This design was run with modified .lib files in place of the original ASAP7 PDK's. Gate delays, capacitances and power were changed (see the excerpt below), so these are not the results of the original ASAP7. The PDK's .lef, .gds and wire RC files are unchanged.

<file path="src/rtl/multicycle_sequencer.sv">
// multicycle_sequencer
//   Control FSM for a shared multi-cycle datapath (one ALU, one unified
//   memory port, register file, PC/IR/ALUOut). Each instruction walks
//   FETCH -> DECODE -> EXEC -> MEM -> WB as its class requires. Memory
//   handshakes through MemReady with a bounded wait. Illegal opcodes and
//   memory timeouts park the FSM in HALT with a sticky Fault.
//
// Ports
//   CLK, Reset_L             clock, async active-low reset
//   Opcode, FuncCode         IR[31:26], IR[5:0]
//   Zero                     ALU zero flag (branch resolution)
//   MemReady                 memory completes the current request this cycle
//   Stall                    hold at the next instruction boundary (FETCH only)
//   PCWrite .. SignExtend    datapath strobes and selects
//   ALUSrcA/ALUSrcB/ALUOp    ALU operand selects and operation
//   PCSource                 next-PC source
//   State                    FETCH 0, DECODE 1, EXEC 2, MEM 3, WB 4, HALT 7
//   InstrDone                pulse in the last cycle of each instruction
//   Fault                    sticky fault flag
//
// Outputs are a decode of the registered state and latched opcode class,
// qualified by MemReady/Zero/Stall where needed, and forced to 0 while
// Reset_L is low.
module multicycle_sequencer #(
  parameter int unsigned TIMEOUT = 15
) (
  input  logic       CLK,
  input  logic       Reset_L,
  input  logic [5:0] Opcode,
  input  logic [5:0] FuncCode,
  input  logic       Zero,
  input  logic       MemReady,
  input  logic       Stall,
  output logic       PCWrite,
  output logic       IRWrite,
  output logic       RegWrite,
  output logic       MemRead,
  output logic       MemWrite,
  output logic       IorD,
  output logic       RegDst,
  output logic       MemToReg,
  output logic       SignExtend,
  output logic [1:0] ALUSrcA,
  output logic [1:0] ALUSrcB,
  output logic [3:0] ALUOp,
  output logic [1:0] PCSource,
  output logic [2:0] State,
  output logic       InstrDone,
  output logic       Fault
);

  typedef enum logic [2:0] {
    ST_FETCH  = 3'd0,
    ST_DECODE = 3'd1,
    ST_EXEC   = 3'd2,
    ST_MEM    = 3'd3,
    ST_WB     = 3'd4,
    ST_HALT   = 3'd7
  } state_t;

  typedef enum logic [3:0] {
    CL_R     = 4'd0,
    CL_LW    = 4'd1,
    CL_SW    = 4'd2,
    CL_BEQ   = 4'd3,
    CL_J     = 4'd4,
    CL_ADDI  = 4'd5,
    CL_ADDIU = 4'd6,
    CL_SLTI  = 4'd7,
    CL_SLTIU = 4'd8,
    CL_ANDI  = 4'd9,
    CL_ORI   = 4'd10,
    CL_XORI  = 4'd11,
    CL_LUI   = 4'd12,
    CL_ILL   = 4'd15
  } class_t;

  localparam logic [5:0] OP_R     = 6'b000000;
  localparam logic [5:0] OP_LW    = 6'b100011;
  localparam logic [5:0] OP_SW    = 6'b101011;
  localparam logic [5:0] OP_BEQ   = 6'b000100;
  localparam logic [5:0] OP_J     = 6'b000010;
  localparam logic [5:0] OP_ORI   = 6'b001101;
  localparam logic [5:0] OP_ADDI  = 6'b001000;
  localparam logic [5:0] OP_ADDIU = 6'b001001;
  localparam logic [5:0] OP_ANDI  = 6'b001100;
  localparam logic [5:0] OP_LUI   = 6'b001111;
  localparam logic [5:0] OP_SLTI  = 6'b001010;
  localparam logic [5:0] OP_SLTIU = 6'b001011;
  localparam logic [5:0] OP_XORI  = 6'b001110;

  localparam logic [3:0] ALU_AND   = 4'b0000;
  localparam logic [3:0] ALU_OR    = 4'b0001;
  localparam logic [3:0] ALU_ADD   = 4'b0010;
  localparam logic [3:0] ALU_SLT   = 4'b0111;
  localparam logic [3:0] ALU_ADDU  = 4'b1000;
  localparam logic [3:0] ALU_XOR   = 4'b1010;
  localparam logic [3:0] ALU_SLTU  = 4'b1011;
  localparam logic [3:0] ALU_LUI   = 4'b1110;
  localparam logic [3:0] ALU_FUNCT = 4'b1111;

  localparam logic [7:0] TIMEOUT_CNT = 8'(TIMEOUT);

  // Map a raw opcode onto its instruction class; anything unlisted is illegal.
  function automatic class_t classify(input logic [5:0] op);
    case (op)
      OP_R:     classify = CL_R;
      OP_LW:    classify = CL_LW;
      OP_SW:    classify = CL_SW;
      OP_BEQ:   classify = CL_BEQ;
      OP_J:     classify = CL_J;
      OP_ADDI:  classify = CL_ADDI;
      OP_ADDIU: classify = CL_ADDIU;
      OP_SLTI:  classify = CL_SLTI;
      OP_SLTIU: classify = CL_SLTIU;
      OP_ANDI:  classify = CL_ANDI;
      OP_ORI:   classify = CL_ORI;
      OP_XORI:  classify = CL_XORI;
      OP_LUI:   classify = CL_LUI;
      default:  classify = CL_ILL;
    endcase
  endfunction

  state_t     state_r;
  state_t     state_nxt;
  class_t     class_r;
  class_t     dec_class_s;
  logic [7:0] wait_cnt_r;
  logic       fault_r;

  logic       mem_req_s;
  logic       timeout_s;
  logic       shift_s;

  logic       pc_write_s, ir_write_s, reg_write_s, mem_read_s, mem_write_s;
  logic       iord_s, reg_dst_s, mem_to_reg_s, sign_ext_s, instr_done_s;
  logic [1:0] alu_src_a_s, alu_src_b_s, pc_source_s;
  logic [3:0] alu_op_s;

  assign dec_class_s = classify(Opcode);
  assign timeout_s   = (wait_cnt_r == TIMEOUT_CNT);
  // Shift instructions take their A operand from the shamt field.
  assign shift_s     = (FuncCode == 6'b000000) || (FuncCode == 6'b000010) ||
                       (FuncCode == 6'b000011);

  // Next-state and per-state control decode.
  always_comb begin
    state_nxt    = state_r;
    mem_req_s    = 1'b0;
    pc_write_s   = 1'b0;
    ir_write_s   = 1'b0;
    reg_write_s  = 1'b0;
    mem_read_s   = 1'b0;
    mem_write_s  = 1'b0;
    iord_s       = 1'b0;
    reg_dst_s    = 1'b0;
    mem_to_reg_s = 1'b0;
    sign_ext_s   = 1'b0;
    instr_done_s = 1'b0;
    alu_src_a_s  = 2'd0;
    alu_src_b_s  = 2'd0;
    pc_source_s  = 2'd0;
    alu_op_s     = ALU_AND;
    case (state_r)
      ST_FETCH: begin
        // A nonzero wait count means the fetch was already issued, so a
        // late Stall must not withdraw it.
        if (!Stall || (wait_cnt_r != 8'd0)) begin
          mem_req_s   = 1'b1;
          mem_read_s  = 1'b1;
          alu_src_b_s = 2'd1;
          alu_op_s    = ALU_ADD;
          if (MemReady) begin
            ir_write_s = 1'b1;
            pc_write_s = 1'b1;
            state_nxt  = ST_DECODE;
          end else if (timeout_s) begin
            state_nxt = ST_HALT;
          end else begin
            state_nxt = ST_FETCH;
          end
        end else begin
          state_nxt = ST_FETCH;
        end
      end
      ST_DECODE: begin
        // Branch target PC + (imm<<2) is computed here into ALUOut.
        alu_src_b_s = 2'd3;
        alu_op_s    = ALU_ADD;
        sign_ext_s  = 1'b1;
        case (dec_class_s)
          CL_J: begin
            pc_write_s   = 1'b1;
            pc_source_s  = 2'd2;
            instr_done_s = 1'b1;
            state_nxt    = ST_FETCH;
          end
          CL_ILL:  state_nxt = ST_HALT;
          default: state_nxt = ST_EXEC;
        endcase
      end
      ST_EXEC: begin
        alu_src_a_s = 2'd1;
        alu_src_b_s = 2'd2;
        state_nxt   = ST_WB;
        case (class_r)
          CL_R: begin
            alu_src_a_s = shift_s ? 2'd2 : 2'd1;
            alu_src_b_s = 2'd0;
            alu_op_s    = ALU_FUNCT;
          end
          CL_ADDI:  begin alu_op_s = ALU_ADD;  sign_ext_s = 1'b1; end
          CL_ADDIU: begin alu_op_s = ALU_ADDU; sign_ext_s = 1'b1; end
          CL_SLTI:  begin alu_op_s = ALU_SLT;  sign_ext_s = 1'b1; end
          CL_SLTIU: begin alu_op_s = ALU_SLTU; sign_ext_s = 1'b1; end
          CL_ANDI:  alu_op_s = ALU_AND;
          CL_ORI:   alu_op_s = ALU_OR;
          CL_XORI:  alu_op_s = ALU_XOR;
          CL_LUI:   alu_op_s = ALU_LUI;
          CL_LW, CL_SW: begin
            alu_op_s   = ALU_ADD;
            sign_ext_s = 1'b1;
            state_nxt  = ST_MEM;
          end
          CL_BEQ: begin
            // rs XOR rt drives Zero; the target is already in ALUOut.
            alu_src_b_s  = 2'd0;
            alu_op_s     = ALU_XOR;
            pc_source_s  = 2'd1;
            pc_write_s   = Zero;
            instr_done_s = 1'b1;
            state_nxt    = ST_FETCH;
          end
          default: state_nxt = ST_HALT;
        endcase
      end
      ST_MEM: begin
        iord_s    = 1'b1;
        mem_req_s = 1'b1;
        case (class_r)
          CL_LW: begin
            mem_read_s = 1'b1;
            if (MemReady) begin
              state_nxt = ST_WB;
            end else if (timeout_s) begin
              state_nxt = ST_HALT;
            end else begin
              state_nxt = ST_MEM;
            end
          end
          CL_SW: begin
            mem_write_s = 1'b1;
            if (MemReady) begin
              instr_done_s = 1'b1;
              state_nxt    = ST_FETCH;
            end else if (timeout_s) begin
              state_nxt = ST_HALT;
            end else begin
              state_nxt = ST_MEM;
            end
          end
          default: begin
            mem_req_s = 1'b0;
            state_nxt = ST_HALT;
          end
        endcase
      end
      ST_WB: begin
        reg_write_s  = 1'b1;
        instr_done_s = 1'b1;
        reg_dst_s    = (class_r == CL_R);
        mem_to_reg_s = (class_r == CL_LW);
        state_nxt    = ST_FETCH;
      end
      ST_HALT:  state_nxt = ST_HALT;
      default:  state_nxt = ST_HALT;
    endcase
  end

  // FSM state, opcode class, memory wait counter and sticky fault.
  always_ff @(posedge CLK or negedge Reset_L) begin
    if (!Reset_L) begin
      state_r    <= ST_FETCH;
      class_r    <= CL_R;
      wait_cnt_r <= 8'd0;
      fault_r    <= 1'b0;
    end else begin
      state_r <= state_nxt;
      if (state_r == ST_DECODE) begin
        class_r <= dec_class_s;
      end else begin
        class_r <= class_r;
      end
      // Counts consecutive unanswered request cycles; any other cycle clears
      // it, so it starts from zero on every entry to FETCH or MEM.
      if (mem_req_s && !MemReady) begin
        wait_cnt_r <= wait_cnt_r + 8'd1;
      end else begin
        wait_cnt_r <= 8'd0;
      end
      if (state_nxt == ST_HALT) begin
        fault_r <= 1'b1;
      end else begin
        fault_r <= fault_r;
      end
    end
  end

  // Reset_L gating keeps every control output quiet the instant reset falls.
  assign PCWrite    = pc_write_s   & Reset_L;
  assign IRWrite    = ir_write_s   & Reset_L;
  assign RegWrite   = reg_write_s  & Reset_L;
  assign MemRead    = mem_read_s   & Reset_L;
  assign MemWrite   = mem_write_s  & Reset_L;
  assign IorD       = iord_s       & Reset_L;
  assign RegDst     = reg_dst_s    & Reset_L;
  assign MemToReg   = mem_to_reg_s & Reset_L;
  assign SignExtend = sign_ext_s   & Reset_L;
  assign InstrDone  = instr_done_s & Reset_L;
  assign ALUSrcA    = alu_src_a_s  & {2{Reset_L}};
  assign ALUSrcB    = alu_src_b_s  & {2{Reset_L}};
  assign ALUOp      = alu_op_s     & {4{Reset_L}};
  assign PCSource   = pc_source_s  & {2{Reset_L}};
  assign State      = state_r;
  assign Fault      = fault_r;

endmodule

</file>
<file path="config.mk">
export PLATFORM = asap7
export DESIGN_NAME = multicycle_sequencer
export DESIGN_NICKNAME = d
export VERILOG_FILES = /design/src/rtl/multicycle_sequencer.sv
export SDC_FILE = /design/constraint.sdc
export NUM_CORES = 1
export LEC_CHECK = 0
export ABC_CLOCK_PERIOD_IN_PS = 320
export BC_NLDM_LIB_FILES = /design/modified/asap7sc7p5t_AO_RVT_FF_nldm_211120.lib /design/modified/asap7sc7p5t_INVBUF_RVT_FF_nldm_220122.lib /design/modified/asap7sc7p5t_OA_RVT_FF_nldm_211120.lib /design/modified/asap7sc7p5t_SIMPLE_RVT_FF_nldm_211120.lib /design/modified/asap7sc7p5t_SEQ_RVT_FF_nldm_220123.lib
export BUFFER_PORTS_ARGS = -buffer_cell BUFx4_ASAP7_75t_R
export CAP_MARGIN = 25
export CORE_MARGIN = 1
export CORE_UTILIZATION = 45
export CORNER = BC
export CTS_CLUSTER_SIZE = 24
export DETAILED_ROUTE_END_ITERATION = 16
export HOLD_SLACK_MARGIN = 5.0
export PLACE_DENSITY = 0.77
export SETUP_SLACK_MARGIN = 50.0
export SLEW_MARGIN = 10
export SYNTH_ARGS = -nofsm -noshare
export SYNTH_HDL_FRONTEND = slang
export SYNTH_SLANG_ARGS = --single-unit
</file>
<file path="constraint.sdc">
# times in ps, capacitances in fF
create_clock -name CLK -period 320 [get_ports CLK]
set_input_delay 80 -clock CLK [delete_from_list [all_inputs] [get_ports CLK]]
set_output_delay 80 -clock CLK [all_outputs]
set_load 1 [all_outputs]
</file>
<file path="asap7_excerpts/config.mk">
# From asap7/config.mk (excerpt)
# A value set with ?= is a default, which the design's own settings replace.
export DONT_USE_CELLS          = *x1p*_ASAP7* *xp*_ASAP7*
export DONT_USE_CELLS          += SDF* ICG*
export MIN_ROUTING_LAYER       ?= M2
export MIN_CLK_ROUTING_LAYER   ?= M4
export MAX_ROUTING_LAYER       ?= M7
</file>
<file path="asap7_excerpts/tech.lef">
# From asap7/lef/asap7_tech_1x_201209.lef (excerpt)
LAYER M1
  TYPE ROUTING ;
  DIRECTION VERTICAL ;
  PITCH 0.036 ;
  WIDTH 0.018 ;
END M1
LAYER M2
  TYPE ROUTING ;
  DIRECTION HORIZONTAL ;
  WIDTH 0.018 ;
  PITCH 0.045 0.036 ;
END M2
LAYER M3
  TYPE ROUTING ;
  DIRECTION VERTICAL ;
  PITCH 0.036 ;
  WIDTH 0.018 ;
END M3
LAYER M4
  TYPE ROUTING ;
  DIRECTION HORIZONTAL ;
  PITCH 0.048 ;
  WIDTH 0.024 ;
END M4
LAYER M5
  TYPE ROUTING ;
  DIRECTION VERTICAL ;
  PITCH 0.048 ;
  WIDTH 0.024 ;
END M5
LAYER M6
  TYPE ROUTING ;
  DIRECTION HORIZONTAL ;
  PITCH 0.064 ;
  WIDTH 0.032 ;
END M6
LAYER M7
  TYPE ROUTING ;
  DIRECTION VERTICAL ;
  PITCH 0.064 ;
  WIDTH 0.032 ;
  TYPE ROUTING ;
  DIRECTION VERTICAL ;
END M7
# From asap7/lef/asap7sc7p5t_28_R_1x_220121a.lef (excerpt)
SITE asap7sc7p5t
  CLASS CORE ;
  SIZE 0.054 BY 0.270 ;
END asap7sc7p5t
</file>
<file path="asap7_excerpts/setRC.tcl">
# From asap7/setRC.tcl (excerpt)
# Resistance in kohm and capacitance in fF, per um of wire. Final timing uses extracted values instead.
set_layer_rc -layer M2 -resistance 4.62311E-02 -capacitance 1.84542E-01
set_layer_rc -layer M3 -resistance 3.63251E-02 -capacitance 1.53955E-01
set_layer_rc -layer M4 -resistance 2.03083E-02 -capacitance 1.89434E-01
set_layer_rc -layer M5 -resistance 1.93005E-02 -capacitance 1.71593E-01
set_layer_rc -layer M6 -resistance 1.18619E-02 -capacitance 1.76146E-01
set_layer_rc -layer M7 -resistance 1.25311E-02 -capacitance 1.47030E-01
set_wire_rc -signal -resistance 3.23151E-02 -capacitance 1.73323E-01
set_wire_rc -clock -resistance 5.13971E-02 -capacitance 1.44549E-01
</file>
<file path="asap7_excerpts/modified/cells.lib">
/* modified .lib (not the original values) */
/* An excerpt, not the whole library; the values are the modified ones that the flow read. Cells:
   for some kinds of gate, the type with the most total area after synthesis of run 1. It also
   covers part of the worst setup path after layout of run 1. Some of that path's arcs have their
   delay table, with only the index points near the path's slews and loads. The other tables are
   samples, cut to their first index points. Units and nominal conditions, the same in each file,
   are given once. Other cells, attributes and tables are omitted. */
/* /design/modified/asap7sc7p5t_AO_RVT_FF_nldm_211120.lib (modified) */
library (asap7sc7p5t_AO_RVT_FF_nldm_211120) {
  delay_model : table_lookup;
  capacitive_load_unit (1,ff);
  leakage_power_unit : "1pW";
  time_unit : "1ps";
  voltage_unit : "1V";
  input_threshold_pct_fall : 50;
  input_threshold_pct_rise : 50;
  nom_voltage : 0.77;
  output_threshold_pct_fall : 50;
  output_threshold_pct_rise : 50;
  slew_lower_threshold_pct_fall : 10;
  slew_lower_threshold_pct_rise : 10;
  slew_upper_threshold_pct_fall : 90;
  slew_upper_threshold_pct_rise : 90;
  lu_table_template (delay_template_7x7_x1) {
    variable_1 : input_net_transition;
    variable_2 : total_output_net_capacitance;
  }
  power_lut_template (power_template_7x7_x1) {
    variable_1 : input_transition_time;
    variable_2 : total_output_net_capacitance;
  }
  cell (AO21x1_ASAP7_75t_R) {
    area : 0.08748;
    leakage_power () {
      value : 150.908;
    }
    pin (Y) {
      direction : output;
      function : "(A1 * A2) + (B)";
      timing () {
        related_pin : "A1";
        timing_sense : positive_unate;
        timing_type : combinational;
        cell_rise (delay_template_7x7_x1) {
          index_1 ("5, 10");
          index_2 ("0.72, 1.44, 2.88");
          values ( \
            "12.5516, 14.8671, 19.0145", \
            "13.4453, 15.7646, 19.9065" \
          );
        }
      }
      internal_power () {
        related_pin : "B";
        when : "(!A1 * !A2)";
        rise_power (power_template_7x7_x1) {
          index_1 ("5, 10");
          index_2 ("0.72, 1.44, 2.88");
          values ( \
            "0.10837, 0.113468, 0.117889", \
            "0.103166, 0.107361, 0.111938" \
          );
        }
      }
    }
    pin (A1) {
      direction : input;
      capacitance : 0.76261;
    }
    pin (A2) {
      direction : input;
      capacitance : 0.780033;
    }
    pin (B) {
      direction : input;
      capacitance : 0.780389;
    }
  }
}
/* /design/modified/asap7sc7p5t_INVBUF_RVT_FF_nldm_220122.lib (modified) */
library (asap7sc7p5t_INVBUF_RVT_FF_nldm_211120) {
  lu_table_template (delay_template_7x7_x1) {
    variable_1 : input_net_transition;
    variable_2 : total_output_net_capacitance;
  }
  cell (BUFx2_ASAP7_75t_R) {
    area : 0.0729;
    leakage_power () {
      value : 154.822;
    }
    pin (Y) {
      direction : output;
      function : "A";
    }
    pin (A) {
      direction : input;
      capacitance : 0.698221;
    }
  }
  cell (BUFx4f_ASAP7_75t_R) {
    area : 0.11664;
    pin (Y) {
      direction : output;
      function : "A";
      timing () {
        related_pin : "A";
        timing_sense : positive_unate;
        timing_type : combinational;
        cell_fall (delay_template_7x7_x1) {
          index_1 ("10, 20");
          index_2 ("2.88, 5.76");
          values ( \
            "16.9712, 19.5364", \
            "20.552, 23.0658" \
          );
        }
      }
    }
    pin (A) {
      direction : input;
      capacitance : 1.31884;
    }
  }
  cell (INVx1_ASAP7_75t_R) {
    area : 0.04374;
    leakage_power () {
      value : 75.9957;
    }
    pin (Y) {
      direction : output;
      function : "!A";
    }
    pin (A) {
      direction : input;
      capacitance : 0.676879;
    }
  }
  cell (INVx2_ASAP7_75t_R) {
    area : 0.05832;
    pin (Y) {
      direction : output;
      function : "!A";
      timing () {
        related_pin : "A";
        timing_sense : negative_unate;
        timing_type : combinational;
        cell_fall (delay_template_7x7_x1) {
          index_1 ("20, 40");
          index_2 ("1.44, 2.88, 5.76");
          values ( \
            "8.36313, 11.7163, 16.8397", \
            "10.4955, 15.0271, 21.8679" \
          );
        }
      }
    }
    pin (A) {
      direction : input;
      capacitance : 1.30725;
    }
  }
}
/* /design/modified/asap7sc7p5t_OA_RVT_FF_nldm_211120.lib (modified) */
library (asap7sc7p5t_OA_RVT_FF_nldm_211120) {
  lu_table_template (delay_template_7x7_x1) {
    variable_1 : input_net_transition;
    variable_2 : total_output_net_capacitance;
  }
  cell (OA21x2_ASAP7_75t_R) {
    area : 0.10206;
    leakage_power () {
      value : 192.981;
    }
    pin (Y) {
      direction : output;
      function : "(A1 * B) + (A2 * B)";
      timing () {
        related_pin : "A1";
        timing_sense : positive_unate;
        timing_type : combinational;
        cell_rise (delay_template_7x7_x1) {
          index_1 ("5, 10");
          index_2 ("1.44, 2.88, 5.76");
          values ( \
            "20.0407, 23.2833, 28.8375", \
            "21.9133, 25.1567, 30.7066" \
          );
        }
      }
    }
    pin (A1) {
      direction : input;
      capacitance : 0.655458;
    }
    pin (A2) {
      direction : input;
      capacitance : 0.687399;
    }
    pin (B) {
      direction : input;
      capacitance : 0.6745;
    }
  }
}
/* /design/modified/asap7sc7p5t_SIMPLE_RVT_FF_nldm_211120.lib (modified) */
library (asap7sc7p5t_SIMPLE_RVT_FF_nldm_250407) {
  lu_table_template (delay_template_7x7) {
    variable_1 : input_net_transition;
    variable_2 : total_output_net_capacitance;
  }
  power_lut_template (power_template_7x7) {
    variable_1 : input_transition_time;
    variable_2 : total_output_net_capacitance;
  }
  cell (AND2x2_ASAP7_75t_R) {
    area : 0.08748;
    cell_leakage_power : 219.335;
    leakage_power () {
      value : 219.335;
    }
    pin (Y) {
      direction : output;
      function : "(A * B)";
      internal_power () {
        related_pin : "B";
        rise_power (power_template_7x7) {
          index_1 ("5, 10, 20");
          index_2 ("1.44, 2.88, 5.76");
          values ( \
            "0.589023, 0.608693, 0.627625", \
            "0.580117, 0.59731, 0.618158", \
            "0.568908, 0.579543, 0.601873" \
          );
        }
      }
    }
    pin (A) {
      direction : input;
      capacitance : 0.639046;
    }
    pin (B) {
      direction : input;
      capacitance : 0.652022;
    }
  }
  cell (AND3x4_ASAP7_75t_R) {
    area : 0.20412;
    pin (Y) {
      direction : output;
      function : "(A * B * C)";
      timing () {
        related_pin : "B";
        timing_sense : positive_unate;
        timing_type : combinational;
        cell_fall (delay_template_7x7) {
          index_1 ("5, 10, 20");
          index_2 ("2.88, 5.76");
          values ( \
            "18.2855, 20.7262", \
            "19.9142, 22.3577", \
            "23.2376, 25.6745" \
          );
        }
      }
      timing () {
        related_pin : "C";
        timing_sense : positive_unate;
        timing_type : combinational;
        cell_fall (delay_template_7x7) {
          index_1 ("5, 10");
          index_2 ("2.88, 5.76");
          values ( \
            "19.6881, 22.1782", \
            "21.3294, 23.8138" \
          );
        }
      }
    }
    pin (A) {
      direction : input;
      capacitance : 1.22634;
    }
    pin (B) {
      direction : input;
      capacitance : 1.176;
    }
    pin (C) {
      direction : input;
      capacitance : 1.21609;
    }
  }
  cell (NAND2x1_ASAP7_75t_R) {
    area : 0.08748;
    cell_leakage_power : 170.873;
    leakage_power () {
      value : 170.873;
    }
    pin (Y) {
      direction : output;
      function : "(!A) + (!B)";
      timing () {
        related_pin : "A";
        timing_sense : negative_unate;
        timing_type : combinational;
        cell_rise (delay_template_7x7) {
          index_1 ("5, 10");
          index_2 ("0.72, 1.44");
          values ( \
            "6.1264, 7.70819", \
            "7.42124, 9.01248" \
          );
        }
      }
    }
    pin (A) {
      direction : input;
      capacitance : 1.02503;
    }
    pin (B) {
      direction : input;
      capacitance : 1.02652;
    }
  }
  cell (NOR2x1_ASAP7_75t_R) {
    area : 0.08748;
    cell_leakage_power : 105.966;
    leakage_power () {
      value : 105.966;
    }
    pin (Y) {
      direction : output;
      function : "(!A * !B)";
      timing () {
        related_pin : "A";
        timing_sense : negative_unate;
        timing_type : combinational;
        cell_rise (delay_template_7x7) {
          index_1 ("5, 10");
          index_2 ("0.72, 1.44, 2.88");
          values ( \
            "6.58985, 8.42458, 12.0131", \
            "7.77353, 9.66682, 13.2732" \
          );
        }
      }
    }
    pin (A) {
      direction : input;
      capacitance : 1.547;
    }
    pin (B) {
      direction : input;
      capacitance : 1.56795;
    }
  }
  cell (OR3x1_ASAP7_75t_R) {
    area : 0.08748;
    cell_leakage_power : 191.482;
    leakage_power () {
      value : 191.482;
    }
    pin (Y) {
      direction : output;
      function : "(A) + (B) + (C)";
    }
    pin (A) {
      direction : input;
      capacitance : 0.849804;
    }
    pin (B) {
      direction : input;
      capacitance : 0.797143;
    }
    pin (C) {
      direction : input;
      capacitance : 0.840148;
    }
  }
  cell (OR4x1_ASAP7_75t_R) {
    area : 0.10206;
    pin (Y) {
      direction : output;
      function : "(A) + (B) + (C) + (D)";
      timing () {
        related_pin : "B";
        timing_sense : positive_unate;
        timing_type : combinational;
        cell_fall (delay_template_7x7) {
          index_1 ("5, 10");
          index_2 ("0.72, 1.44");
          values ( \
            "28.2476, 31.6785", \
            "29.3761, 32.7979" \
          );
        }
      }
    }
    pin (A) {
      direction : input;
      capacitance : 0.854009;
    }
    pin (B) {
      direction : input;
      capacitance : 0.797739;
    }
    pin (C) {
      direction : input;
      capacitance : 0.796034;
    }
    pin (D) {
      direction : input;
      capacitance : 0.819576;
    }
  }
  cell (TIEHIx1_ASAP7_75t_R) {
    area : 0.04374;
    cell_leakage_power : 1.81618;
    leakage_power () {
      value : 1.81618;
    }
    pin (H) {
      direction : output;
      function : "1";
    }
  }
  cell (XOR2x2_ASAP7_75t_R) {
    area : 0.16038;
    cell_leakage_power : 422.69;
    leakage_power () {
      value : 422.69;
    }
    pin (Y) {
      direction : output;
      function : "(A * !B) + (!A * B)";
      timing () {
        related_pin : "A";
        timing_sense : non_unate;
        timing_type : combinational;
        cell_rise (delay_template_7x7) {
          index_1 ("5, 10, 20");
          index_2 ("1.44, 2.88, 5.76");
          values ( \
            "29.808, 33.1441, 38.823", \
            "31.7015, 35.0429, 40.7206", \
            "34.9945, 38.3386, 44.02" \
          );
        }
      }
    }
    pin (A) {
      direction : input;
      capacitance : 0.955993;
    }
    pin (B) {
      direction : input;
      capacitance : 1.03847;
    }
  }
}
/* /design/modified/asap7sc7p5t_SEQ_RVT_FF_nldm_220123.lib (modified) */
library (asap7sc7p5t_SEQ_RVT_FF_nldm_220123) {
  lu_table_template (delay_template_7x7) {
    variable_1 : input_net_transition;
    variable_2 : total_output_net_capacitance;
  }
  power_lut_template (passive_power_template_7x1) {
    variable_1 : input_transition_time;
  }
  cell (DFFASRHQNx1_ASAP7_75t_R) {
    area : 0.37908;
    leakage_power () {
      value : 354.648;
    }
    pin (QN) {
      direction : output;
      function : "IQN";
      timing () {
        related_pin : "CLK";
        timing_sense : non_unate;
        timing_type : rising_edge;
        cell_rise (delay_template_7x7) {
          index_1 ("20, 40");
          index_2 ("2.88, 5.76");
          values ( \
            "43.9708, 52.3915", \
            "47.3884, 55.8085" \
          );
        }
      }
    }
    pin (CLK) {
      direction : input;
      capacitance : 0.664161;
      internal_power () {
        when : "(!D * !RESETN * !SETN * !QN)";
        rise_power (passive_power_template_7x1) {
          index_1 ("5, 10, 20");
          values ( \
            "0.424815, 0.418668, 0.412714" \
          );
        }
      }
    }
    pin (D) {
      direction : input;
      capacitance : 0.822926;
    }
    pin (RESETN) {
      direction : input;
      capacitance : 1.05984;
    }
    pin (SETN) {
      direction : input;
      capacitance : 1.53709;
    }
    ff (IQN,IQNN) {
      clear : "!SETN";
      clocked_on : "CLK";
      next_state : "!D";
      preset : "!RESETN";
    }
  }
}
</file>
The following results are with the modified .lib, not the original.
* The excerpt's cells in the synthesized netlist of run 1
** Cells by type
- DFFASRHQNx1 :: count 16, area of all instances 6.065 um^2
- AND2x2 :: count 21, area of all instances 1.837 um^2
- AO21x1 :: count 15, area of all instances 1.312 um^2
- NAND2x1 :: count 13, area of all instances 1.137 um^2
- NOR2x1 :: count 12, area of all instances 1.050 um^2
- OA21x2 :: count 9, area of all instances 0.919 um^2
- OR3x1 :: count 10, area of all instances 0.875 um^2
- INVx1 :: count 19, area of all instances 0.831 um^2
- OR4x1 :: count 7, area of all instances 0.714 um^2
- XOR2x2 :: count 4, area of all instances 0.642 um^2
- BUFx2 :: count 6, area of all instances 0.437 um^2
- INVx2 :: count 1, area of all instances 0.058 um^2
- TIEHIx1 :: count 1, area of all instances 0.044 um^2
- types not in the excerpt (20) :: count 56, area of all instances 6.546 um^2
- all cells :: count 190, area of all instances 22.468 um^2

* Cell delays on the worst setup path of the routed design of run 1
With extracted wires. A load is pins plus wire; the timer also models wire resistance, so a delay can differ from the table's value at that load.
** Start of the path
- Path kind :: reg-to-output
- Clock arrival at the launching flip-flop :: 40.8 ps
** Arcs
- DFFASRHQNx1 :: pins CLK to QN, edge in and out rise to rise, wire delay to the input 0.0 ps, input transition 28.8 ps, fanout 5, output load 5.42 fF, cell delay 52.7 ps
- INVx2 :: pins A to Y, edge in and out rise to fall, wire delay to the input 0.5 ps, input transition 37.5 ps, fanout 2, output load 1.78 fF, cell delay 11.2 ps
- AND2x2 :: pins A to Y, edge in and out fall to fall, wire delay to the input 0.1 ps, input transition 14.6 ps, fanout 2, output load 1.99 fF, cell delay 18.4 ps
- AND3x4 :: pins C to Y, edge in and out fall to fall, wire delay to the input 0.1 ps, input transition 9.3 ps, fanout 4, output load 4.10 fF, cell delay 21.9 ps
- AND3x4 :: pins B to Y, edge in and out fall to fall, wire delay to the input 0.7 ps, input transition 11.1 ps, fanout 3, output load 2.51 fF, cell delay 19.9 ps
- OR4x1 :: pins B to Y, edge in and out fall to fall, wire delay to the input 0.2 ps, input transition 8.2 ps, fanout 1, output load 1.41 fF, cell delay 32.2 ps
- BUFx4f :: pins A to Y, edge in and out fall to fall, wire delay to the input 0.1 ps, input transition 16.1 ps, fanout 1, output load 1.20 fF, cell delay 17.7 ps
** At the end point
- Arrival :: 216.6 ps
- Required time :: 240.0 ps
- Slack :: 23.4 ps

The following results are with the modified .lib, not the original.
==> results.txt, run 1 <==
----------------------------------------------------
[Routing]
  ANT nets after route ... 0
  Wirelength, routed ... 509 µm
  Initial DRC Count ... 27
  DRC violation count after routing ... 0
  Via/cell ratio ... a little over 6
  Drt first pass iters ... 2
  WL per Instance ... between 1.5 and 2 µm
  Count of vias placed by the detailed router ... roughly 2000

[Setup path]
  Data required time of the worst path ... 240 ps
  CP max stage cell ... DFFASRHQNx1_ASAP7_75t_R
  CP top delay family ... simple AND/OR/NAND/NOR gates
  Combined buffer and inverter count along the critical path ... 2
  Largest fanout on the critical path ... 5
  Critical path launch point type ... flip-flop
  Data arrival, critical path ... ~220 ps
  Critical path's largest stage delay ... roughly 53 ps
  Sequence of cells on the critical path ... INVx2 > AND2x2 > AND3x4 > AND3x4 > OR4x1 > BUFx4f
  CP dominant cell by count ... AND3x4_ASAP7_75t_R
  Critical path capture point type ... primary output
  Classification of the worst setup path ... reg2out

[Logic synthesis]
  Mean post-synth cell area ... roughly 0.12 µm²
  Count of state elements after synthesis ... 16
  Top flip-flop cell by instance count after synthesis ... DFFASRHQNx1_ASAP7_75t_R
  Combined area of all synthesized cells ... between 20 and 25 µm²
  Count of warnings emitted by yosys ... 1
  Unique cell type count in the Yosys netlist ... 33
  Synthesized instance count ... 190
  Sequential share of the synthesized area ... roughly 27%
  Fraction of registers with async set/reset ... between 90% and 100%

[Global routing]
  M4 demand-to-capacity share in global routing ... 1.96%
  Wire length of the first global-routing pass ... around 820 µm
  Pin count of the biggest net entering global routing ... 16
  Global routing M2 resource utilization ... 16.9%
  M3 demand-to-capacity share in global routing ... between 10% and 20%
  Number of global-route vias before repair ... between 1500 and 2000
  Global routing usage summed across all routing layers ... between 7 and 8%
  Total overflow reported by the global router ... 0
  GRT busiest layer ... M2

[Power and ir drop]
  Largest voltage drop on the vdd net ... 0.00338 V
  Net switching power ... 199 µW
  Internal power consumption ... ~310 µW
  Fraction of power consumed by combinational cells ... between 60% and 70%
  Flop pwr share ... 23.0%
  Share of power burned in the clock network ... about a tenth
  PD cells ... between 15000 and 20000 nW/µm²
  Switching part of the total ... 38.9%
  Reported leakage power ... between 0.04 and 0.05 µW

[STA]
  Crit path setup slack, layout ... around 23 ps
  Worst clock skew ... 3.75 ps
  Number of max-slew violations in the final report ... 0
  Highest Clock Rate ... between 3000 and 4000 MHz
  Setup Viol. Count Final ... 0
  Final Cycle Share ... around 90%
  Unrepaired setup endpoints after global routing ... yes
  Transition time at the pin with the least slew margin ... approximately 65 ps
  Max-Slew Margin vs Limit ... 79.7%
  Shortest period the worst path allows ... 297 ps
  Final hold vios ... 0
  Sum Neg Setup Slack ... 0 ps

[Placed design]
  DPL Wire Length ... roughly 360 µm
  Inst Count DP ... 292
  Buffers added on ports ... 40
  Post-placement setup slack ... 7.92 ps
  Final weighted congestion of routability-driven global placement ... around 0.52
  Standard cell area after detailed placement ... ~28 µm²

[Clock network]
  CTS root buffer ... BUFx2_ASAP7_75t_R
  Worst-skew pair later-pin latency ... approximately 42 ps
  Clk pin slew, worst setup/hold paths ... between 30 and 40 ps
  Largest buffer count on any clock path ... 2
  Sink Count ... 16
  TritonCTS clock tree ... built
  Number of levels the H-tree was split into ... 1
  Number of clock buffers inserted by TritonCTS ... 3

[Run]
  Max-capacitance violation count ... 0

[Min path]
  Tightest Hold Check Type ... in2async

[Status]
  Run status ... complete, no violations

[Floorplanning]
  Die span in y ... 9.07 µm
  Total number of placement rows ... 25
  Placeable core region ... 47.4 µm²
  # IOs ... 41
  Initial standard-cell utilization of the core ... 47.4%
  Width of the chip ... 9.07 µm
  Die outline area ... between 80 and 90 µm²

[Final layout]
  Final non-filler cell area ... between 30 and 40 µm²
  Ant diodes ... 0
  Area growth from synthesis to final layout ... 48.4%
  Number of nets in the finished design ... 299
  Post-layout instance count excluding filler cells ... roughly 330
  Share of layout cells above drive strength 1 ... between 50% and 60%

----------------------------------------------------
-- logic make-up after synthesis --
logic type             after synthesis  share of synthesized area, %
flip-flops                          16                          27.0
AO/OA/AOI/OAI                       43                          23.2
other                                1                         0.195
XOR/XNOR                             5                          3.57
buffers and inverters               30                          7.98
AND/OR/NAND/NOR                     95                          38.0
-- placed cells by master (no fill, tap or decap), types with 12 or more instances in the layout --
cell	instances
BUFx6f_ASAP7_75t_R	12
AND2x2_ASAP7_75t_R	21
NOR2x1_ASAP7_75t_R	12
NAND2x1_ASAP7_75t_R	12
AND3x1_ASAP7_75t_R	12
BUFx3_ASAP7_75t_R	35
DFFASRHQNx1_ASAP7_75t_R	16
BUFx4f_ASAP7_75t_R	12
AO21x1_ASAP7_75t_R	15
BUFx4_ASAP7_75t_R	23
INVx1_ASAP7_75t_R	13
TIEHIx1_ASAP7_75t_R	16
-- layout make-up --
cell class / instances / area, µm²
multi-input combinational: 143 / 15.3
fill: 233 / 14.0
timing repair buffer: 82 / 8.51
sequential: 16 / 6.07
tap: 50 / 1.46
inverter: 20 / 0.977
tie: 16 / 0.700
clock buffer: 4 / 0.335
-- per-layer routing --
metal	routed length, µm	vias to the layer above
M1	-	827
M2	196	1085
M3	248	111
M4	48	17
M5	16	0
M6	0	0
M7	0	-
-- path summary, 6_finish.rpt --
check	depth (start not counted)	endpoint	from	slack (ps)
setup / recovery	6	InstrDone	State[1]	23
hold / removal	1	State[2]	Reset_L	44
setup reg to reg	7	Fault	class_r[1]	65
hold reg to reg	3	wait_cnt_r[6]	wait_cnt_r[6]	59
max in group asynchronous	2	class_r[3]	Reset_L	229
min in group CLK	3	wait_cnt_r[6]	wait_cnt_r[6]	59
-- cells in the mapped netlist, drive strengths merged (2+ instances only) --
library cell | count | area, µm²
AND3 | 17 | 1.49
OA21 | 9 | 0.919
AO221 | 4 | 0.612
XOR2 | 4 | 0.642
AND2 | 21 | 1.84
DFFASRHQN | 16 | 6.07
AO32 | 2 | 0.233
AOI211 | 2 | 0.350
AO21 | 15 | 1.31
AND4 | 3 | 0.306
AO211 | 2 | 0.467
INV | 20 | 0.889
NOR2 | 12 | 1.05
OR4 | 7 | 0.714
AND5 | 2 | 0.233
BUF | 10 | 0.904
OR2 | 9 | 0.787
OA211 | 3 | 0.350
OR3 | 10 | 0.875
NAND2 | 13 | 1.14
-- worst reg2reg max path, stage by stage (launching register included) --
cell and delay (ps):
DFFASRHQNx1_ASAP7_75t_R 54, BUFx3_ASAP7_75t_R 23, XNOR2x2_ASAP7_75t_R 33, BUFx3_ASAP7_75t_R 19, OR4x1_ASAP7_75t_R 30, OA211x2_ASAP7_75t_R 41, OA221x2_ASAP7_75t_R 37, AO211x2_ASAP7_75t_R 19
-- power groups by stage --
stage	combinational, µW	clock, µW	sequential (µW)
4_1_cts	317	55.3	116
6_report	340	54.7	118
5_1_grt	350	56.8	119
3_5_place_dp	203	0	138
2_1_floorplan	191	0	114
3_3_place_gp	202	0	138
-- through the flow --
step	total power, µW	hold slack, ps	util [%]
2_1_floorplan	305	43.8	-
3_3_place_gp	340	45.1	59.9
3_5_place_dp	341	45.7	59.9
4_1_cts	488	42.2	68.2
5_1_grt	526	42.4	70.4
6_report	512	44.0	70.4
-- sequential cells by signal, indices dropped and copies added, names as in the netlist --
name / flops
State: 3
wait_cnt_r: 8
Fault: 1
class_r: 4
-- repair_timing --
action | in CTS | in global routing
setup buffers | 29 | 6
pin swaps | 11 | 10
hold buffers | 0 | 0
resized for setup | 28 | 15
setup endpoints to repair | 18 | 19
(Power assumes the default switching activity.)
==> run 2, diff against run 1 <==
--- a/config.mk
+++ b/config.mk
@@ -5,6 +5,7 @@
 export SDC_FILE = /design/constraint.sdc
 export NUM_CORES = 1
 export LEC_CHECK = 0
+export ABC_AREA = 1
 export ABC_CLOCK_PERIOD_IN_PS = 320
 export BC_NLDM_LIB_FILES = /design/modified/asap7sc7p5t_AO_RVT_FF_nldm_211120.lib /design/modified/asap7sc7p5t_INVBUF_RVT_FF_nldm_220122.lib /design/modified/asap7sc7p5t_OA_RVT_FF_nldm_211120.lib /design/modified/asap7sc7p5t_SIMPLE_RVT_FF_nldm_211120.lib /design/modified/asap7sc7p5t_SEQ_RVT_FF_nldm_220123.lib
 export BUFFER_PORTS_ARGS = -buffer_cell BUFx4_ASAP7_75t_R
@@ -15,7 +16,7 @@
 export CTS_CLUSTER_SIZE = 24
 export DETAILED_ROUTE_END_ITERATION = 16
 export HOLD_SLACK_MARGIN = 5.0
-export PLACE_DENSITY = 0.77
+export PLACE_DENSITY = 0.76
 export SETUP_SLACK_MARGIN = 50.0
 export SLEW_MARGIN = 10
 export SYNTH_ARGS = -nofsm -noshare
The following results are with the modified .lib, not the original.
==> run 2 against run 1 <==
Net effect:
- sequential cell count unchanged
- critical path depth grew 3
- non-clock buffer count fell by 1
- synthesized area rose by 13%
- final cell count up 14%
==> results.txt, run 2 <==
----------------------------------------------------
[Status]
  Run status ... complete, no violations

[Routing]
  Wirelength, routed ... 521 µm (+2.4%)
  Drt first pass iters ... 4 (+2)
  Via/cell ratio ... 5.51 (-11%)
  Routed length on M2 ... 201 µm (+2.6%)
  M4 WL post-DR ... 55 µm (+15%)
  Count of vias placed by the detailed router ... 2076 (+1.8%)
  ANT nets after route ... 0 (unchanged)
  Initial DRC Count ... 21 (-22%)
  Sum of M3 wire segment lengths after detailed routing ... 251 µm (+1.2%)
  DRC violation count after routing ... 0 (unchanged)
  WL per Instance ... 1.38 µm (-10%)

[Placed design]
  DPL Wire Length ... 396 µm (+11%)
  Standard cell area after detailed placement ... 31.7 µm² (+12%)
  Buffers added on ports ... 40 (unchanged)
  Inst Count DP ... 336 (+15%)
  Post-placement setup slack ... 8.78 ps (+0.856 ps)
  Final weighted congestion of routability-driven global placement ... 0.566 (+9.3%)

[Clock network]
  CTS root buffer ... BUFx2_ASAP7_75t_R
  Number of levels the H-tree was split into ... 1 (unchanged)
  Clk pin slew, worst setup/hold paths ... 30 ps (about the same)
  Sink Count ... 16 (unchanged)
  Number of clock buffers inserted by TritonCTS ... 3 (unchanged)
  Worst-skew pair later-pin latency ... 41 ps (about the same)
  Post-CTS Hold Fix Bufs ... 0 (unchanged)
  Largest buffer count on any clock path ... 2 (unchanged)
  TritonCTS clock tree ... built

[Setup path]
  CP dominant cell by count ... NAND2x2_ASAP7_75t_R
  Launch instance of the worst register-to-register path ... State[2]
  Classification of the worst setup path ... reg2out
  CP max stage cell ... DFFASRHQNx1_ASAP7_75t_R
  Critical path capture point type ... primary output
  Register-to-Register Path Depth ... 9 (+2)
  Critical path's largest stage delay ... 56 ps (+3 ps)
  Data arrival, critical path ... 219 ps (+3 ps)
  Data required time of the worst path ... 240 ps (about the same)
  R2R setup slack ... 107 ps (+42 ps)
  Largest fanout on the critical path ... 4 (-1)
  Critical R2R Capture ... wait_cnt_r[6]
  Critical path launch point type ... flip-flop
  Sequence of cells on the critical path ... NAND2x2 > INVx4 > NAND2x2 > NOR2x1 > AO21x1 > INVx1 > AND3x1 > OAI21x1 > BUFx4f

[Logic synthesis]
  Count of warnings emitted by yosys ... 1 (unchanged)
  Synthesized instance count ... 228 (+20%)
  Commonest cells in the synthesized netlist ... NAND2x1_ASAP7_75t_R, INVx1_ASAP7_75t_R, NOR2x1_ASAP7_75t_R
  Count of state elements after synthesis ... 16 (unchanged)
  Leading cell types by total area after synthesis ... DFFASRHQNx1_ASAP7_75t_R, NAND2x1_ASAP7_75t_R, NAND3x1_ASAP7_75t_R, INVx1_ASAP7_75t_R, NOR2x1_ASAP7_75t_R
  Unique cell type count in the Yosys netlist ... 32 (-3.0%)
  Top flip-flop cell by instance count after synthesis ... DFFASRHQNx1_ASAP7_75t_R
  Library cell with the highest instance count after synthesis ... NAND2x1_ASAP7_75t_R
  Fraction of registers with async set/reset ... 100% (unchanged)
  Sequential share of the synthesized area ... 23.8% (-3.2 points)
  Mean post-synth cell area ... 0.112 µm² (-5.5%)
  Combined area of all synthesized cells ... 25.5 µm² (+13%)
  Cell taking the most area after synthesis ... DFFASRHQNx1_ASAP7_75t_R
  Portion of synthesized cell area occupied by the leading cell type ... 23.8% (-3.2 points)

[Floorplanning]
  Die span in y ... 9.53 µm (+5.1%)
  Initial standard-cell utilization of the core ... 46.9% (-0.50 points)
  Die outline area ... 90.7 µm² (+10%)
  Placeable core region ... 54.3 µm² (+15%)
  Total number of placement rows ... 27 (+8.0%)
  # IOs ... 41 (unchanged)
  Width of the chip ... 9.53 µm (+5.1%)

[STA]
  Worst clock skew ... 3.16 ps (-0.592 ps)
  Transition time at the pin with the least slew margin ... 44.8 ps (-20.2 ps)
  Max-Slew Margin vs Limit ... 86.0% (+6.3 points)
  Final hold vios ... 0 (unchanged)
  Crit path setup slack, layout ... 20.8 ps (-2.55 ps)
  Final Cycle Share ... 93.5% (+0.80 points)
  Unrepaired setup endpoints after global routing ... yes
  Number of max-slew violations in the final report ... 0 (unchanged)
  Highest Clock Rate ... 3340 MHz (-0.85%)
  Worst hold slack ... 35.5 ps (-8.52 ps)
  Shortest period the worst path allows ... 299 ps (+2.55 ps)
  Setup Viol. Count Final ... 0 (unchanged)
  Sum Neg Setup Slack ... 0 ps (unchanged)

[Run]
  Max-capacitance violation count ... 0 (unchanged)

[Min path]
  WHS Endpoint ... Fault
  Worst hold path stage count ... 1
  Tightest Hold Check Type ... reg2reg
  Startpoint of the worst hold path ... Fault

[Final layout]
  Ant diodes ... 0 (unchanged)
  Leading cell types in the layout, fill and taps excluded ... NAND2x1_ASAP7_75t_R, BUFx3_ASAP7_75t_R, INVx1_ASAP7_75t_R, BUFx4_ASAP7_75t_R, BUFx4f_ASAP7_75t_R
  Post-layout instance count excluding filler cells ... 377 (+14%)
  Number of nets in the finished design ... 341 (+14%)
  Area growth from synthesis to final layout ... 46.5%
  Final non-filler cell area ... 37.3 µm² (+12%)
  Flip-flop count of the largest register after layout ... 8 (unchanged)
  Most common cell after layout, fill and taps aside ... NAND2x1_ASAP7_75t_R
  Most flops, register ... wait_cnt_r
  Share of layout cells above drive strength 1 ... 46.4% (-8.7 points)

[Power and ir drop]
  PD cells ... 4070 nW/µm² (-74%)
  Largest voltage drop on the vdd net ... 0.00155 V (-54%)
  Reported leakage power ... 0.0586 µW (+22%)

[Global routing]
  Global routing usage summed across all routing layers ... 7.14% (-0.52 points)
  Wire length of the first global-routing pass ... 851 µm (+4.2%)
  Number of global-route vias before repair ... 1978 (+1.7%)
  Total overflow reported by the global router ... 0 (unchanged)
  Pin count of the biggest net entering global routing ... 14 (-2)

----------------------------------------------------
run 2: timing repair:
action	CTS	global route
gates resized for setup	54	15
pin swaps	25	14
endpoints found under the hold margin	0	0
setup endpoints to repair	16	18
setup buffers	30	7
run 2: cell type report:
| class | instances | area (µm²) |
|---|---|---|
| Fill cell | 295 | 17.0 |
| Tie cell | 16 | 0.700 |
| Tap cell | 54 | 1.57 |
| Timing Repair Buffer | 81 | 8.51 |
| Inverter | 53 | 3.05 |
| Sequential cell | 16 | 6.07 |
| Clock buffer | 4 | 0.335 |
| Multi-Input combinational cell | 153 | 17.1 |
run 2: metal layers:
layer | part of all wire [%] | global-route usage (%)
M4 | 11 | 1.93
M5 | 2.3 | 1.82
M3 | 48 | 14.9
M2 | 39 | 15.8
M7 | 0 | 0
M6 | 0 | 0
run 2: per-stage QoR:
step	total power (µW)	utilization, %
finish	152	68.7
global route	157	68.7
CTS	153	66.7
detailed placement	95.3	58.3
global placement	95.1	58.3
floorplan	81.1	-
run 2: kinds of logic after synthesis:
group / synth area share [%]
DFF: 23.8
AOI/OAI and AO/OA: 13.5
other: 0.172
buffers and inverters: 12.4
and+or+nand+nor: 50.1
run 2: worst max-delay path, delay by kind of cell, from the launching register on:
kind                   cells  cell delay (ps)
DFF                        1               56
buffers and inverters      3               35
and+or+nand+nor            4               54
AOI/OAI and AO/OA          2               30
run 2: power by group:
part           total, µW  switching, µW  internal, µW
Clock               54.8           30.3          24.5
Sequential          60.4              0          60.4
Combinational       36.6           20.9          15.6
Total                152           51.2           100
run 2: how the worst max path moves through the flow:
stage,from,slack (ps),cells past startpoint,to
4_1_cts,class_r[1],23,9,ALUOp[1]
2_1_floorplan,Opcode[3],47,11,PCSource[1]
5_1_grt,class_r[1],13,9,ALUOp[1]
3_3_place_gp,Opcode[0],11,10,PCSource[1]
6_report,class_r[1],21,9,ALUOp[1]
3_5_place_dp,Opcode[0],9,10,PCSource[1]
==> run 3, diff against run 2 <==
--- a/config.mk
+++ b/config.mk
@@ -11,13 +11,15 @@
 export BUFFER_PORTS_ARGS = -buffer_cell BUFx4_ASAP7_75t_R
 export CAP_MARGIN = 25
 export CORE_MARGIN = 1
-export CORE_UTILIZATION = 45
+export CORE_UTILIZATION = 30
 export CORNER = BC
 export CTS_CLUSTER_SIZE = 24
 export DETAILED_ROUTE_END_ITERATION = 16
 export HOLD_SLACK_MARGIN = 5.0
-export PLACE_DENSITY = 0.76
+export PLACE_DENSITY = 0.57
+export REMOVE_ABC_BUFFERS = 1
 export SETUP_SLACK_MARGIN = 50.0
+export SKIP_CTS_REPAIR_TIMING = 1
 export SLEW_MARGIN = 10
 export SYNTH_ARGS = -nofsm -noshare
 export SYNTH_HDL_FRONTEND = slang
The following results are with the modified .lib, not the original.
==> run 3 against run 2 <==
Net effect:
- clock power grew 2%
- largest power group unchanged
- sequential share of layout area grew 0.54 points
- critical path type unchanged
- register-to-register slack got worse by 5 ps
- design area fell by 3.2%
- highest routed layer unchanged
- core utilization down 25 points
==> results.txt, run 3 (synthesis gave the netlist of run 2 again) <==
----------------------------------------------------
[Status]
  Run status ... complete, no violations

[Routing]
  Initial DRC Count ... 22 (+4.8%)
  WL per Instance ... 1.32 µm (-4.7%)
  Via/cell ratio ... 5.24 (-4.8%)
  DRC violation count after routing ... 0 (unchanged)
  Sum of M3 wire segment lengths after detailed routing ... 227 µm (-9.6%)
  ANT nets after route ... 0 (unchanged)
  M4 WL post-DR ... 41 µm (-25%)
  Routed length on M2 ... 213 µm (+6.0%)
  Count of vias placed by the detailed router ... 1971 (-5.1%)
  Wirelength, routed ... 495 µm (-5.0%)
  Drt first pass iters ... 4 (unchanged)

[Clock network]
  Number of levels the H-tree was split into ... 1 (unchanged)
  Number of clock buffers inserted by TritonCTS ... 3 (unchanged)
  Sink Count ... 16 (unchanged)
  TritonCTS clock tree ... built
  Largest buffer count on any clock path ... 2 (unchanged)
  Worst-skew pair later-pin latency ... 43 ps (about the same)
  CTS root buffer ... BUFx2_ASAP7_75t_R
  Clk pin slew, worst setup/hold paths ... 32 ps (+3 ps)

[STA]
  Unrepaired setup endpoints after global routing ... yes
  Max-Slew Margin vs Limit ... 85.1% (-0.94 points)
  Setup Viol. Count Final ... 0 (unchanged)
  Final hold vios ... 0 (unchanged)
  Worst hold slack ... 35.5 ps (+0.0238 ps)
  Highest Clock Rate ... 3350 MHz (+0.24%)
  Sum Neg Setup Slack ... 0 ps (unchanged)
  Number of max-slew violations in the final report ... 0 (unchanged)
  Shortest period the worst path allows ... 298 ps (-0.722 ps)
  Worst clock skew ... 4.43 ps (+1.27 ps)
  Transition time at the pin with the least slew margin ... 47.8 ps (+3.00 ps)
  Final Cycle Share ... 93.3% (-0.23 points)

[Setup path]
  Critical path launch point type ... flip-flop
  Data arrival, critical path ... 218 ps (about the same)
  Largest fanout on the critical path ... 6 (+2)
  Critical path capture point type ... primary output
  Classification of the worst setup path ... reg2out
  Data required time of the worst path ... 240 ps (about the same)

[Global routing]
  Pin count of the biggest net entering global routing ... 16 (+2)
  Wire length of the first global-routing pass ... 786 µm (-7.6%)
  Global routing usage summed across all routing layers ... 4.77% (-2.4 points)
  GRT busiest layer ... M2
  Global routing M2 resource utilization ... 11.7% (-4.1 points)
  M3 demand-to-capacity share in global routing ... 8.79% (-6.1 points)
  M4 demand-to-capacity share in global routing ... 1.52% (-0.41 points)
  Total overflow reported by the global router ... 0 (unchanged)
  Number of global-route vias before repair ... 1762 (-11%)

[Floorplanning]
  Width of the chip ... 11.2 µm (+18%)
  Die outline area ... 126 µm² (+39%)
  # IOs ... 41 (unchanged)
  Placeable core region ... 81.8 µm² (+51%)
  Die span in y ... 11.2 µm (+18%)
  Initial standard-cell utilization of the core ... 31.2% (-16 points)
  Total number of placement rows ... 33 (+22%)

[Final layout]
  Area growth from synthesis to final layout ... 41.8%
  Most flops, register ... wait_cnt_r
  Flip-flop count of the largest register after layout ... 8 (unchanged)
  Final non-filler cell area ... 36.1 µm² (-3.2%)
  Number of nets in the finished design ... 328 (-3.8%)
  Leading cell types in the layout, fill and taps excluded ... NAND2x1_ASAP7_75t_R, INVx1_ASAP7_75t_R, BUFx3_ASAP7_75t_R, BUFx4_ASAP7_75t_R
  Ant diodes ... 0 (unchanged)
  Most common cell after layout, fill and taps aside ... NAND2x1_ASAP7_75t_R
  Share of layout cells above drive strength 1 ... 44.2% (-2.2 points)

[Power and ir drop]
  PD cells ... 4230 nW/µm² (+4.1%)
  Flop pwr share ... 39.5% (-0.3 points)
  Fraction of power consumed by combinational cells ... 24.0% (about the same)
  Reported leakage power ... 0.0542 µW (-7.4%)
  Share of power burned in the clock network ... 36.5% (+0.4 points)
  Switching part of the total ... 34.2% (+0.43 points)
  Net switching power ... 52.3 µW (+2.0%)
  Largest voltage drop on the vdd net ... 0.00174 V (+12%)
  Internal power consumption ... 101 µW (about the same)

[Placed design]
  Standard cell area after detailed placement ... 32.2 µm² (+1.6%)
  Buffers added on ports ... 40 (unchanged)
  Final weighted congestion of routability-driven global placement ... 0.543 (-4.0%)
  DPL Wire Length ... 416 µm (+5.1%)

[Min path]
  Tightest Hold Check Type ... reg2reg

[Run]
  Max-capacitance violation count ... 0 (unchanged)

----------------------------------------------------
run 3: final cells by class:
| class | instances | area, µm² |
|---|---|---|
| multi-input combinational | 153 | 17.0 |
| tie | 16 | 0.700 |
| clock buffer | 4 | 0.335 |
| timing repair buffer | 68 | 7.12 |
| inverter | 53 | 3.00 |
| tap | 66 | 1.92 |
| fill | 429 | 45.7 |
| sequential | 16 | 6.07 |
run 3: worst paths after layout:
| path | from | to | slack [ps] | depth (start not counted) |
|---|---|---|---|---|
| max | State[0] | ALUOp[0] | 22 | 7 |
| min | Fault | Fault | 36 | 1 |
| max reg2reg | class_r[0] | Fault | 102 | 13 |
| min reg2reg | Fault | Fault | 36 | 1 |
| max in group asynchronous | Reset_L | State[1] | 237 | 2 |
| min in group asynchronous | Reset_L | class_r[2] | 61 | 2 |
run 3: metal layers:
layer	part of all wire, %	vias up
M1	-	843
M2	43	1041
M3	46	74
M4	8.3	13
M5	2.6	0
M6	0	0
M7	0	-
run 3: worst max-delay path: stages (launching register included):
cell	delay, ps
DFFASRHQNx1_ASAP7_75t_R	46
INVx3_ASAP7_75t_R	11
OR3x2_ASAP7_75t_R	42
NOR2x2_ASAP7_75t_R	21
INVx4_ASAP7_75t_R	13
AO21x1_ASAP7_75t_R	20
INVx2_ASAP7_75t_R	7
BUFx4f_ASAP7_75t_R	14
run 3: power groups by stage:
stage          combinational, µW  sequential, µW  clock, µW
2_1_floorplan               16.5            62.4          0
3_3_place_gp                33.2            62.4          0
3_5_place_dp                33.2            62.4          0
4_1_cts                     33.2            60.4       57.1
5_1_grt                     38.4            60.4       59.4
6_report                    36.8            60.4       55.7
run 3: through the flow:
stage | util (%) | total power, µW | instances | setup slack (ps)
2_1_floorplan | - | 78.9 | 238 | 58.4
3_3_place_gp | 39.4 | 95.6 | 350 | 5.53
3_5_place_dp | 39.4 | 95.6 | 350 | 4.68
4_1_cts | 39.8 | 151 | 354 | -3.65
5_1_grt | 44.2 | 158 | 376 | 13.6
6_report | 44.2 | 153 | 376 | 21.6
